### src/rtl/cache_port_arbiter.sv
// ---------------------------------------------------------------------------
// cache_port_arbiter
//
// Shares the single AXI-lite-style request port of the direct-mapped cache
// between the instruction fetch unit (read-only) and the load/store unit
// (read/write). One transaction is in flight at a time. Fetch and data take
// turns when both are waiting, and inside the data port a pending write is
// always taken before a pending read.
//
// Every output is decoded from registered state only, so there is no
// combinational path from any input to any output.
//
// Ports
//   clk, rstn             clock (rising edge), asynchronous active-low reset
//   i_ar*, i_r*           fetch read address / read data channels
//   d_ar*, d_r*           data-port read address / read data channels
//   d_aw*, d_w*, d_b*     data-port write address / write data / response
//   c_ar*, c_r*           cache read address / read data channels
//   c_aw*, c_w*, c_b*     cache write address / write data / response
//   last_grant            owner of the most recent grant (0 fetch, 1 data)
//   err                   sticky flag, set by any cache response with bit 1 set
// ---------------------------------------------------------------------------
module cache_port_arbiter #(
  parameter int ADDR_W = 32,
  parameter int DATA_W = 32
) (
  input  logic                clk,
  input  logic                rstn,

  // fetch read channel
  input  logic [ADDR_W-1:0]   i_araddr,
  input  logic                i_arvalid,
  output logic                i_arready,
  output logic [DATA_W-1:0]   i_rdata,
  output logic [1:0]          i_rresp,
  output logic                i_rvalid,
  input  logic                i_rready,

  // data read channel
  input  logic [ADDR_W-1:0]   d_araddr,
  input  logic                d_arvalid,
  output logic                d_arready,
  output logic [DATA_W-1:0]   d_rdata,
  output logic [1:0]          d_rresp,
  output logic                d_rvalid,
  input  logic                d_rready,

  // data write channels
  input  logic [ADDR_W-1:0]   d_awaddr,
  input  logic                d_awvalid,
  output logic                d_awready,
  input  logic [DATA_W-1:0]   d_wdata,
  input  logic [DATA_W/8-1:0] d_wstrb,
  input  logic                d_wvalid,
  output logic                d_wready,
  output logic [1:0]          d_bresp,
  output logic                d_bvalid,
  input  logic                d_bready,

  // cache read address / data
  output logic [ADDR_W-1:0]   c_araddr,
  output logic                c_arvalid,
  input  logic                c_arready,
  input  logic [DATA_W-1:0]   c_rdata,
  input  logic [1:0]          c_rresp,
  input  logic                c_rvalid,
  output logic                c_rready,

  // cache write address / data / response
  output logic [ADDR_W-1:0]   c_awaddr,
  output logic                c_awvalid,
  input  logic                c_awready,
  output logic [DATA_W-1:0]   c_wdata,
  output logic [DATA_W/8-1:0] c_wstrb,
  output logic                c_wvalid,
  input  logic                c_wready,
  input  logic [1:0]          c_bresp,
  input  logic                c_bvalid,
  output logic                c_bready,

  // status
  output logic                last_grant,
  output logic                err
);

  localparam int STRB_W = DATA_W / 8;

  typedef enum logic [2:0] {
    S_IDLE,
    S_AR,
    S_RWAIT,
    S_RRET,
    S_WGET,
    S_AWR,
    S_BWAIT,
    S_BRET
  } state_t;

  state_t state;
  state_t state_nxt;

  // last_grant_q doubles as the owner of the transaction in flight, since
  // it is updated on every grant and only read after a grant.
  logic              last_grant_q;
  logic              first_cycle;
  logic              aw_done;
  logic              w_done;
  logic              err_q;
  logic [ADDR_W-1:0] addr_q;
  logic [DATA_W-1:0] rdata_q;
  logic [1:0]        resp_q;
  logic [DATA_W-1:0] wdata_q;
  logic [STRB_W-1:0] wstrb_q;

  // arbitration candidates in IDLE; a write hides a simultaneous data read
  logic fetch_req;
  logic dw_req;
  logic dr_req;
  logic data_req;

  assign fetch_req = i_arvalid;
  assign dw_req    = d_awvalid;
  assign dr_req    = d_arvalid && !d_awvalid;
  assign data_req  = dw_req || dr_req;

  logic grant;
  logic grant_data;
  logic grant_write;

  // State register.
  always_ff @(posedge clk or negedge rstn) begin
    if (!rstn) begin
      state <= S_IDLE;
    end else begin
      state <= state_nxt;
    end
  end

  // Next-state and output decode. Outputs depend only on registered state
  // and latched payloads; payload buses read as zero while their valid is low.
  always_comb begin
    state_nxt   = state;
    grant       = 1'b0;
    grant_data  = 1'b0;
    grant_write = 1'b0;

    i_arready = 1'b0;
    i_rvalid  = 1'b0;
    i_rdata   = '0;
    i_rresp   = '0;
    d_arready = 1'b0;
    d_rvalid  = 1'b0;
    d_rdata   = '0;
    d_rresp   = '0;
    d_awready = 1'b0;
    d_wready  = 1'b0;
    d_bvalid  = 1'b0;
    d_bresp   = '0;
    c_arvalid = 1'b0;
    c_araddr  = '0;
    c_rready  = 1'b0;
    c_awvalid = 1'b0;
    c_awaddr  = '0;
    c_wvalid  = 1'b0;
    c_wdata   = '0;
    c_wstrb   = '0;
    c_bready  = 1'b0;

    case (state)
      S_IDLE: begin
        if (fetch_req || data_req) begin
          grant       = 1'b1;
          // on a tie the port that did not win last time goes now
          grant_data  = data_req && (!fetch_req || !last_grant_q);
          grant_write = grant_data && dw_req;
          state_nxt   = grant_write ? S_WGET : S_AR;
        end
      end

      S_AR: begin
        i_arready = first_cycle && !last_grant_q;
        d_arready = first_cycle && last_grant_q;
        c_arvalid = 1'b1;
        c_araddr  = addr_q;
        if (c_arready) begin
          state_nxt = S_RWAIT;
        end
      end

      S_RWAIT: begin
        c_rready = 1'b1;
        if (c_rvalid) begin
          state_nxt = S_RRET;
        end
      end

      S_RRET: begin
        if (last_grant_q) begin
          d_rvalid = 1'b1;
          d_rdata  = rdata_q;
          d_rresp  = resp_q;
          if (d_rready) begin
            state_nxt = S_IDLE;
          end
        end else begin
          i_rvalid = 1'b1;
          i_rdata  = rdata_q;
          i_rresp  = resp_q;
          if (i_rready) begin
            state_nxt = S_IDLE;
          end
        end
      end

      S_WGET: begin
        d_awready = first_cycle;
        d_wready  = 1'b1;
        if (d_wvalid) begin
          state_nxt = S_AWR;
        end
      end

      S_AWR: begin
        c_awvalid = !aw_done;
        c_awaddr  = aw_done ? '0 : addr_q;
        c_wvalid  = !w_done;
        c_wdata   = w_done ? '0 : wdata_q;
        c_wstrb   = w_done ? '0 : wstrb_q;
        // both channels may complete in the same cycle
        if ((aw_done || c_awready) && (w_done || c_wready)) begin
          state_nxt = S_BWAIT;
        end
      end

      S_BWAIT: begin
        c_bready = 1'b1;
        if (c_bvalid) begin
          state_nxt = S_BRET;
        end
      end

      S_BRET: begin
        d_bvalid = 1'b1;
        d_bresp  = resp_q;
        if (d_bready) begin
          state_nxt = S_IDLE;
        end
      end

      default: begin
        state_nxt = S_IDLE;
      end
    endcase
  end

  // Transaction datapath: grant bookkeeping, latched address, returned data
  // and response, latched write payload, per-channel completion flags and
  // the sticky error flag.
  always_ff @(posedge clk or negedge rstn) begin
    if (!rstn) begin
      last_grant_q <= 1'b1;
      first_cycle  <= 1'b0;
      aw_done      <= 1'b0;
      w_done       <= 1'b0;
      err_q        <= 1'b0;
      addr_q       <= '0;
      rdata_q      <= '0;
      resp_q       <= '0;
      wdata_q      <= '0;
      wstrb_q      <= '0;
    end else begin
      first_cycle <= 1'b0;
      case (state)
        S_IDLE: begin
          if (grant) begin
            last_grant_q <= grant_data;
            first_cycle  <= 1'b1;
            aw_done      <= 1'b0;
            w_done       <= 1'b0;
            if (grant_write) begin
              addr_q <= d_awaddr;
            end else if (grant_data) begin
              addr_q <= d_araddr;
            end else begin
              addr_q <= i_araddr;
            end
          end
        end

        S_RWAIT: begin
          if (c_rvalid) begin
            rdata_q <= c_rdata;
            resp_q  <= c_rresp;
            if (c_rresp[1]) begin
              err_q <= 1'b1;
            end
          end
        end

        S_WGET: begin
          if (d_wvalid) begin
            wdata_q <= d_wdata;
            wstrb_q <= d_wstrb;
          end
        end

        S_AWR: begin
          if (c_awvalid && c_awready) begin
            aw_done <= 1'b1;
          end
          if (c_wvalid && c_wready) begin
            w_done <= 1'b1;
          end
        end

        S_BWAIT: begin
          if (c_bvalid) begin
            resp_q <= c_bresp;
            if (c_bresp[1]) begin
              err_q <= 1'b1;
            end
          end
        end

        default: begin
        end
      endcase
    end
  end

  assign last_grant = last_grant_q;
  assign err        = err_q;

endmodule
### config.mk
export PLATFORM = ihp-sg13g2
export DESIGN_NAME = cache_port_arbiter
export DESIGN_NICKNAME = d
export VERILOG_FILES = /design/src/rtl/cache_port_arbiter.sv
export SDC_FILE = /design/constraint.sdc
export NUM_CORES = 1
export LEC_CHECK = 0
export BUFFER_PORTS_ARGS = -buffer_cell sg13g2_buf_4
export CAP_MARGIN = 25
export CORE_MARGIN = 20
export CORE_UTILIZATION = 40
export CTS_CLUSTER_SIZE = 5
export DETAILED_ROUTE_END_ITERATION = 6
export MAX_ROUTING_LAYER = Metal4
export PLACE_DENSITY = 0.72
export SLEW_MARGIN = 20
export SYNTH_ARGS = -nofsm -noshare
export SYNTH_HDL_FRONTEND = slang
export SYNTH_SLANG_ARGS = --single-unit
### constraint.sdc
create_clock -name clk -period 2.15 [get_ports clk]
set_input_delay 0.215 -clock clk [delete_from_list [all_inputs] [get_ports clk]]
set_output_delay 0.215 -clock clk [all_outputs]
set_load 0.05 [all_outputs]
==> results by group, run 1 <==
Hold path
  – Worst hold path type: input pin to flop

Placed design
  – # placed instances: 1061
  – DP HPWL: 27700 µm
  – I/O Buffers: 365
  – Final GP Congestion: 0.787
  – Placed cell area: 16300 µm²

Synthesis
  – Post-synthesis area per instance: 16.6 µm²
  – Seq cells post-synth: 110
  – Post-Syn Area: 11000 µm²
  – Register area share after synthesis: 0.488
  – Post-synth top flop: dfrbpq_1
  – Mapped Cells: 665
  – Net count after synthesis: 847
  – Distinct cells, synth: 25
  – Yosys Warn Count: 1

Status
  – Status: finished, violations left
  – Failing checks: fanout limit

Critical path
  – CP required: 1.93 ns
  – Worst EP arrival: 1.73 ns
  – Critical Path End Type: output port
  – CP delay by family, top: simple AND/OR/NAND/NOR gates
  – Critical path's slowest cell: nor2_1
  – Cell mode on critical path: buf_1
  – CP peak stage delay: 0.34 ns
  – CP max FO: 8
  – WP buf/inv: 3
  – Kind of critical path: flop to output port
  – CP cell instances: buf_1 > nand3b_1 > nor2_1 > buf_1 > and2_1 > buf_4
  – Setup crit start kind: flop

GRT
  – Global-route wire length before repair: 46900 µm
  – Number of global-route vias before repair: 6270
  – Pin count of the biggest net entering global routing: 17
  – Overflow after GRT: 0
  – Tot GR Track Use: 0.139
  – Initial antenna violation count: 0

Power and ir drop
  – Peak VDD IR: 0.00583 V
  – Leak Pwr: 781 nW
  – PwrDens: 547 nW/µm²

CTS
  – PostCTS Resize Cnt: 0
  – Htree depth: 4
  – CTS Buf Count: 17
  – Total clock sinks: 110
  – Root Buffer: buf_8
  – Clock Latency Late Sink: 0.29 ns
  – Post-cts hold buffer count: 0
  – CTS tree: done
  – Clock transition at path regs: 0.03 ns
  – Setup bufs post-CTS: 0
  – Clock Path Buffers: 2

Floorplan
  – DIE HEIGHT: 206 µm
  – Ports: 366
  – Die width: 206 µm
  – TAP cells: 0
  – Die area: 42500 µm²
  – Starting Density: 0.410
  – Core area: 26900 µm²
  – Cell row count: 43

Routing
  – Initial drt markers: 192
  – Total wire length: 32100 µm
  – Routed vias: 5758
  – Initial DRT Pass Iterations: 4
  – Antenna Nets Post-Route: 0
  – DR DRC count: 0
  – DR WL/cell: 29.7 µm
  – Avg Vias per Cell: 5.33

Finish
  – Final nets: 1262
  – ANT cells: 0
  – Finished Layout Cells: 1080
  – Area growth syn-to-layout: 54.5%
  – Share of layout cells above drive strength 1: 0.367
  – Post-route cell area: 17100 µm²

Timing
  – Clk_skew: 0.00385 ns
  – Count of final hold-check violations: 0
  – Final TNS setup: 0 ns
  – RSZ-0062 raised after global routing: no
  – Actual slew at the worst max-slew pin: 0.425 ns
  – Slew Viols, Final: 0
  – Final setup viols: 0
  – Hold slack: 0.110 ns
  – Highest clock rate: 513 MHz
  – Period utilisation layout: 0.906
  – Rel. slew slack: 0.830
  – Tmin final: 1.95 ns
  – Max-fanout violation count: 1

Run
  – Max-cap violations: 0
[report_power, final]
group | internal [mW] | switching (mW)
logic | 1.42 | 1.72
clock network | 1.12 | 0.566
registers | 4.10 | 0.419
[synthesized netlist by cell type (9+ instances only)]
master | count | area [µm²]
a22oi_1 | 33 | 358
buf_1 | 9 | 65.3
and2_1 | 174 | 1580
buf_2 | 23 | 209
dfrbpq_1 | 110 | 5390
mux2_1 | 73 | 1320
buf_4 | 12 | 174
nand2_1 | 38 | 276
nor2_1 | 15 | 109
inv_1 | 70 | 381
o21ai_1 | 69 | 626
[cells in the final DEF, fill, tap and decap left out]
master / count
nor3_2: 1
a221oi_1: 1
a22oi_1: 33
nand3b_1: 2
buf_4: 367
buf_16: 16
buf_2: 8
nand2b_1: 6
nor3_1: 6
a21oi_1: 6
buf_8: 2
nor4_1: 1
xnor2_1: 1
inv_1: 72
nor2_1: 15
mux2_1: 73
buf_1: 71
o21ai_1: 69
nand3_1: 1
or3_1: 1
nand2_1: 38
dfrbpq_1: 110
nor2_2: 2
or2_1: 4
and2_1: 174
[metrics by stage]
stage           util  total power [mW]  worst slack (ns)
2_1_floorplan      -              6.53             0.793
3_5_place_dp   0.606              7.70             0.511
4_1_cts        0.634              9.42             0.184
5_1_grt        0.634              9.78            0.0249
3_3_place_gp   0.606              7.66             0.556
6_report       0.634              9.34             0.202
[worst reg2reg max path, delay by kind of cell (launching register included)]
kind	cells	stage delay [ns]
and+or+nand+nor	3	0.65
DFF	1	0.24
buffers and inverters	2	0.30
AOI/OAI and AO/OA	2	0.22
[metal layers]
metal   wire length (µm)  global-route usage
Metal2             15700               0.230
Metal3             15900               0.174
Metal4               568            0.000952
Metal5                 0                   -
[sequential cells by signal (all words and copies together) (netlist names), 2 cells and up]
register	cells
state	3
addr_q	32
wstrb_q	4
resp_q	2
wdata_q	32
rdata_q	32
[logic make-up after synthesis]
group,Yosys count,share of synthesized area
compound gates,109,0.0953
xor+xnor,1,0.00131
buf+inv,121,0.0959
flops,110,0.488
mux,73,0.120
simple gates,251,0.200
[final timing paths]
kind	startpoint	to	slack, ns	cells after the start
max	state[0]	d_rdata[26]	0.20	6
min	d_wdata[6]	wdata_q[6]	0.11	2
max reg2reg	state[2]	addr_q[30]	0.62	7
min reg2reg	err	err	0.29	1
max in group asynchronous	rstn	addr_q[2]	1.40	4
min in group asynchronous	rstn	rdata_q[13]	0.13	1
[final cells by class]
cell class | instances | area [µm²]
clock buffer | 17 | 749
clock inverter | 2 | 10.9
fill | 1367 | 9850
inverter | 70 | 381
multi-input combinational | 434 | 4600
sequential | 110 | 5390
timing repair buffer | 447 | 5940
Note: power is estimated with default switching activity, not from simulation.
==> inputs of run 2 (changes only) <==
CORE_ASPECT_RATIO = 0.7   (was not set)
==> run 2 against run 1 <==
Effect of this change: clock-buffer cell count is the same; clock skew up 0.0060 ns; the flow still finishes with violations (fanout limit); highest routed layer unchanged; core utilization decreased by 0.27 points; setup slack worse by 0.045 ns; via count grew 0.12%; sequential share of layout area up 0.064 points; critical path type unchanged; first-iteration DRC count rose by 21%; power about the same; design area down 0.20%; largest power group unchanged.
==> results by group, run 2 (synthesized netlist as in run 1, its figures left out) <==
Finish
  – Share of layout cells above drive strength 1: 0.362
  – Final nets: 1262
  – Most frequent cells in the layout: buf_4, and2_1, dfrbpq_1, buf_1, mux2_1
  – Biggest regs: addr_q x32, rdata_q x32, wdata_q x32
  – Fillers: 1398
  – Finished Layout Cells: 1080
  – Most common cell after layout, fill and taps aside: buf_4
  – Area growth syn-to-layout: 54.2%
  – ANT cells: 0

CTS
  – Total clock sinks: 110
  – Root Buffer: buf_8
  – PostCTS Resize Cnt: 0
  – Htree depth: 4
  – Clock transition at path regs: 0.03 ns
  – Post-cts hold buffer count: 0
  – Setup bufs post-CTS: 0
  – Clock Latency Late Sink: 0.30 ns
  – CTS Buf Count: 17
  – Clock Path Buffers: 2
  – CTS tree: done

Critical path
  – Kind of critical path: flop to output port
  – CP required: 1.93 ns
  – WP buf/inv: 3
  – Worst EP arrival: 1.78 ns
  – CP delay by family, top: simple AND/OR/NAND/NOR gates
  – Critical path's slowest cell: nor2_1
  – Critical Path End Type: output port
  – Setup crit start kind: flop
  – CP cell instances: buf_1 > nand3b_1 > nor2_1 > buf_1 > and2_1 > buf_4
  – CP max FO: 8
  – CP peak stage delay: 0.38 ns
  – Cell mode on critical path: buf_1

Routing
  – DR WL/cell: 30.2 µm
  – Initial drt markers: 233
  – Avg Vias per Cell: 5.34
  – Antenna Nets Post-Route: 0
  – Total wire length: 32600 µm
  – DR DRC count: 0
  – Initial DRT Pass Iterations: 6
  – Routed vias: 5765

Timing
  – Count of final hold-check violations: 0
  – RSZ-0062 raised after global routing: no
  – Final TNS setup: 0 ns
  – Highest clock rate: 502 MHz
  – Tmin final: 1.99 ns
  – Rel. slew slack: 0.844
  – Slew Viols, Final: 0
  – Max-fanout violation count: 1
  – Actual slew at the worst max-slew pin: 0.392 ns
  – Period utilisation layout: 0.927
  – Final setup viols: 0
  – Clk_skew: 0.00980 ns
  – Hold slack: 0.106 ns

Floorplan
  – Cell row count: 36
  – DIE HEIGHT: 179 µm
  – TAP cells: 0
  – Die width: 239 µm
  – Ports: 366
  – Starting Density: 0.409
  – Core area: 27000 µm²
  – Die area: 42700 µm²

Status
  – Failing checks: fanout limit
  – Status: finished, violations left

Power and ir drop
  – Peak VDD IR: 0.0185 V
  – Design internal power: 6.61 mW
  – Total power draw: 9.33 mW
  – Clock power share: 0.180
  – Comb power frac: 0.333
  – Psw: 2.72 mW
  – Sw Ratio: 0.291
  – Leak Pwr: 782 nW
  – PwrDens: 548 nW/µm²
  – Share of power burned in registers: 0.487

GRT
  – Global-route wire length before repair: 47900 µm
  – Pin count of the biggest net entering global routing: 17
  – Number of global-route vias before repair: 6383
  – Overflow after GRT: 0
  – Initial antenna violation count: 0
  – Tot GR Track Use: 0.141

Placed design
  – # placed instances: 1061
  – DP HPWL: 28200 µm
  – Final GP Congestion: 0.820
  – I/O Buffers: 365

Hold path
  – Worst hold path type: input pin to flop

Run
  – Max-cap violations: 0
-- run 2: changes by cell type in the layout (fill, tap and decap cells not counted) --
cell / before / now
buf_8: 2 / 1
buf_2: 8 / 6
buf_1: 71 / 76
buf_4: 367 / 365
-- run 2: final timing paths --
path	slack [ns]	end	from	cells past startpoint
max reg2reg	0.55	rdata_q[29]	state[2]	7
max	0.16	d_rdata[28]	state[2]	6
min reg2reg	0.28	err	err	1
min in group asynchronous	0.14	addr_q[4]	rstn	1
min	0.11	wstrb_q[2]	d_wstrb[2]	2
max in group asynchronous	1.39	wdata_q[15]	rstn	4
-- run 2: stage by stage --
stage	setup slack, ns	cell area, µm²	utilization
6_report	0.157	17000	0.631
5_1_grt	0.00762	17000	0.631
4_1_cts	0.149	17000	0.631
3_5_place_dp	0.485	16300	0.603
3_3_place_gp	0.521	16300	0.603
2_1_floorplan	0.793	11000	-
-- run 2: area by class of cell --
class                           instances  area (µm²)  share of cell area
Sequential cell                       110        5390               0.316
Inverter                               70         381              0.0224
Clock inverter                          2        10.9            0.000639
Multi-Input combinational cell        434        4600               0.270
Clock buffer                           17         749              0.0440
Timing Repair Buffer                  447        5900               0.347
-- run 2: metal layers --
layer	routed length (µm)	global-route usage	share of wire	vias to the layer above
Metal5	0	-	0	-
Metal4	547	0	0.017	0
Metal3	16200	0.181	0.50	75
Metal2	15900	0.228	0.49	2629
Metal1	-	-	-	3061
-- run 2: power by group through the flow --
stage	Clock, mW	Combinational (mW)	Sequential, mW
2_1_floorplan	0	2.15	4.38
3_3_place_gp	0	3.09	4.57
3_5_place_dp	0	3.13	4.56
4_1_cts	1.72	3.13	4.55
5_1_grt	1.80	3.35	4.63
6_report	1.68	3.11	4.54
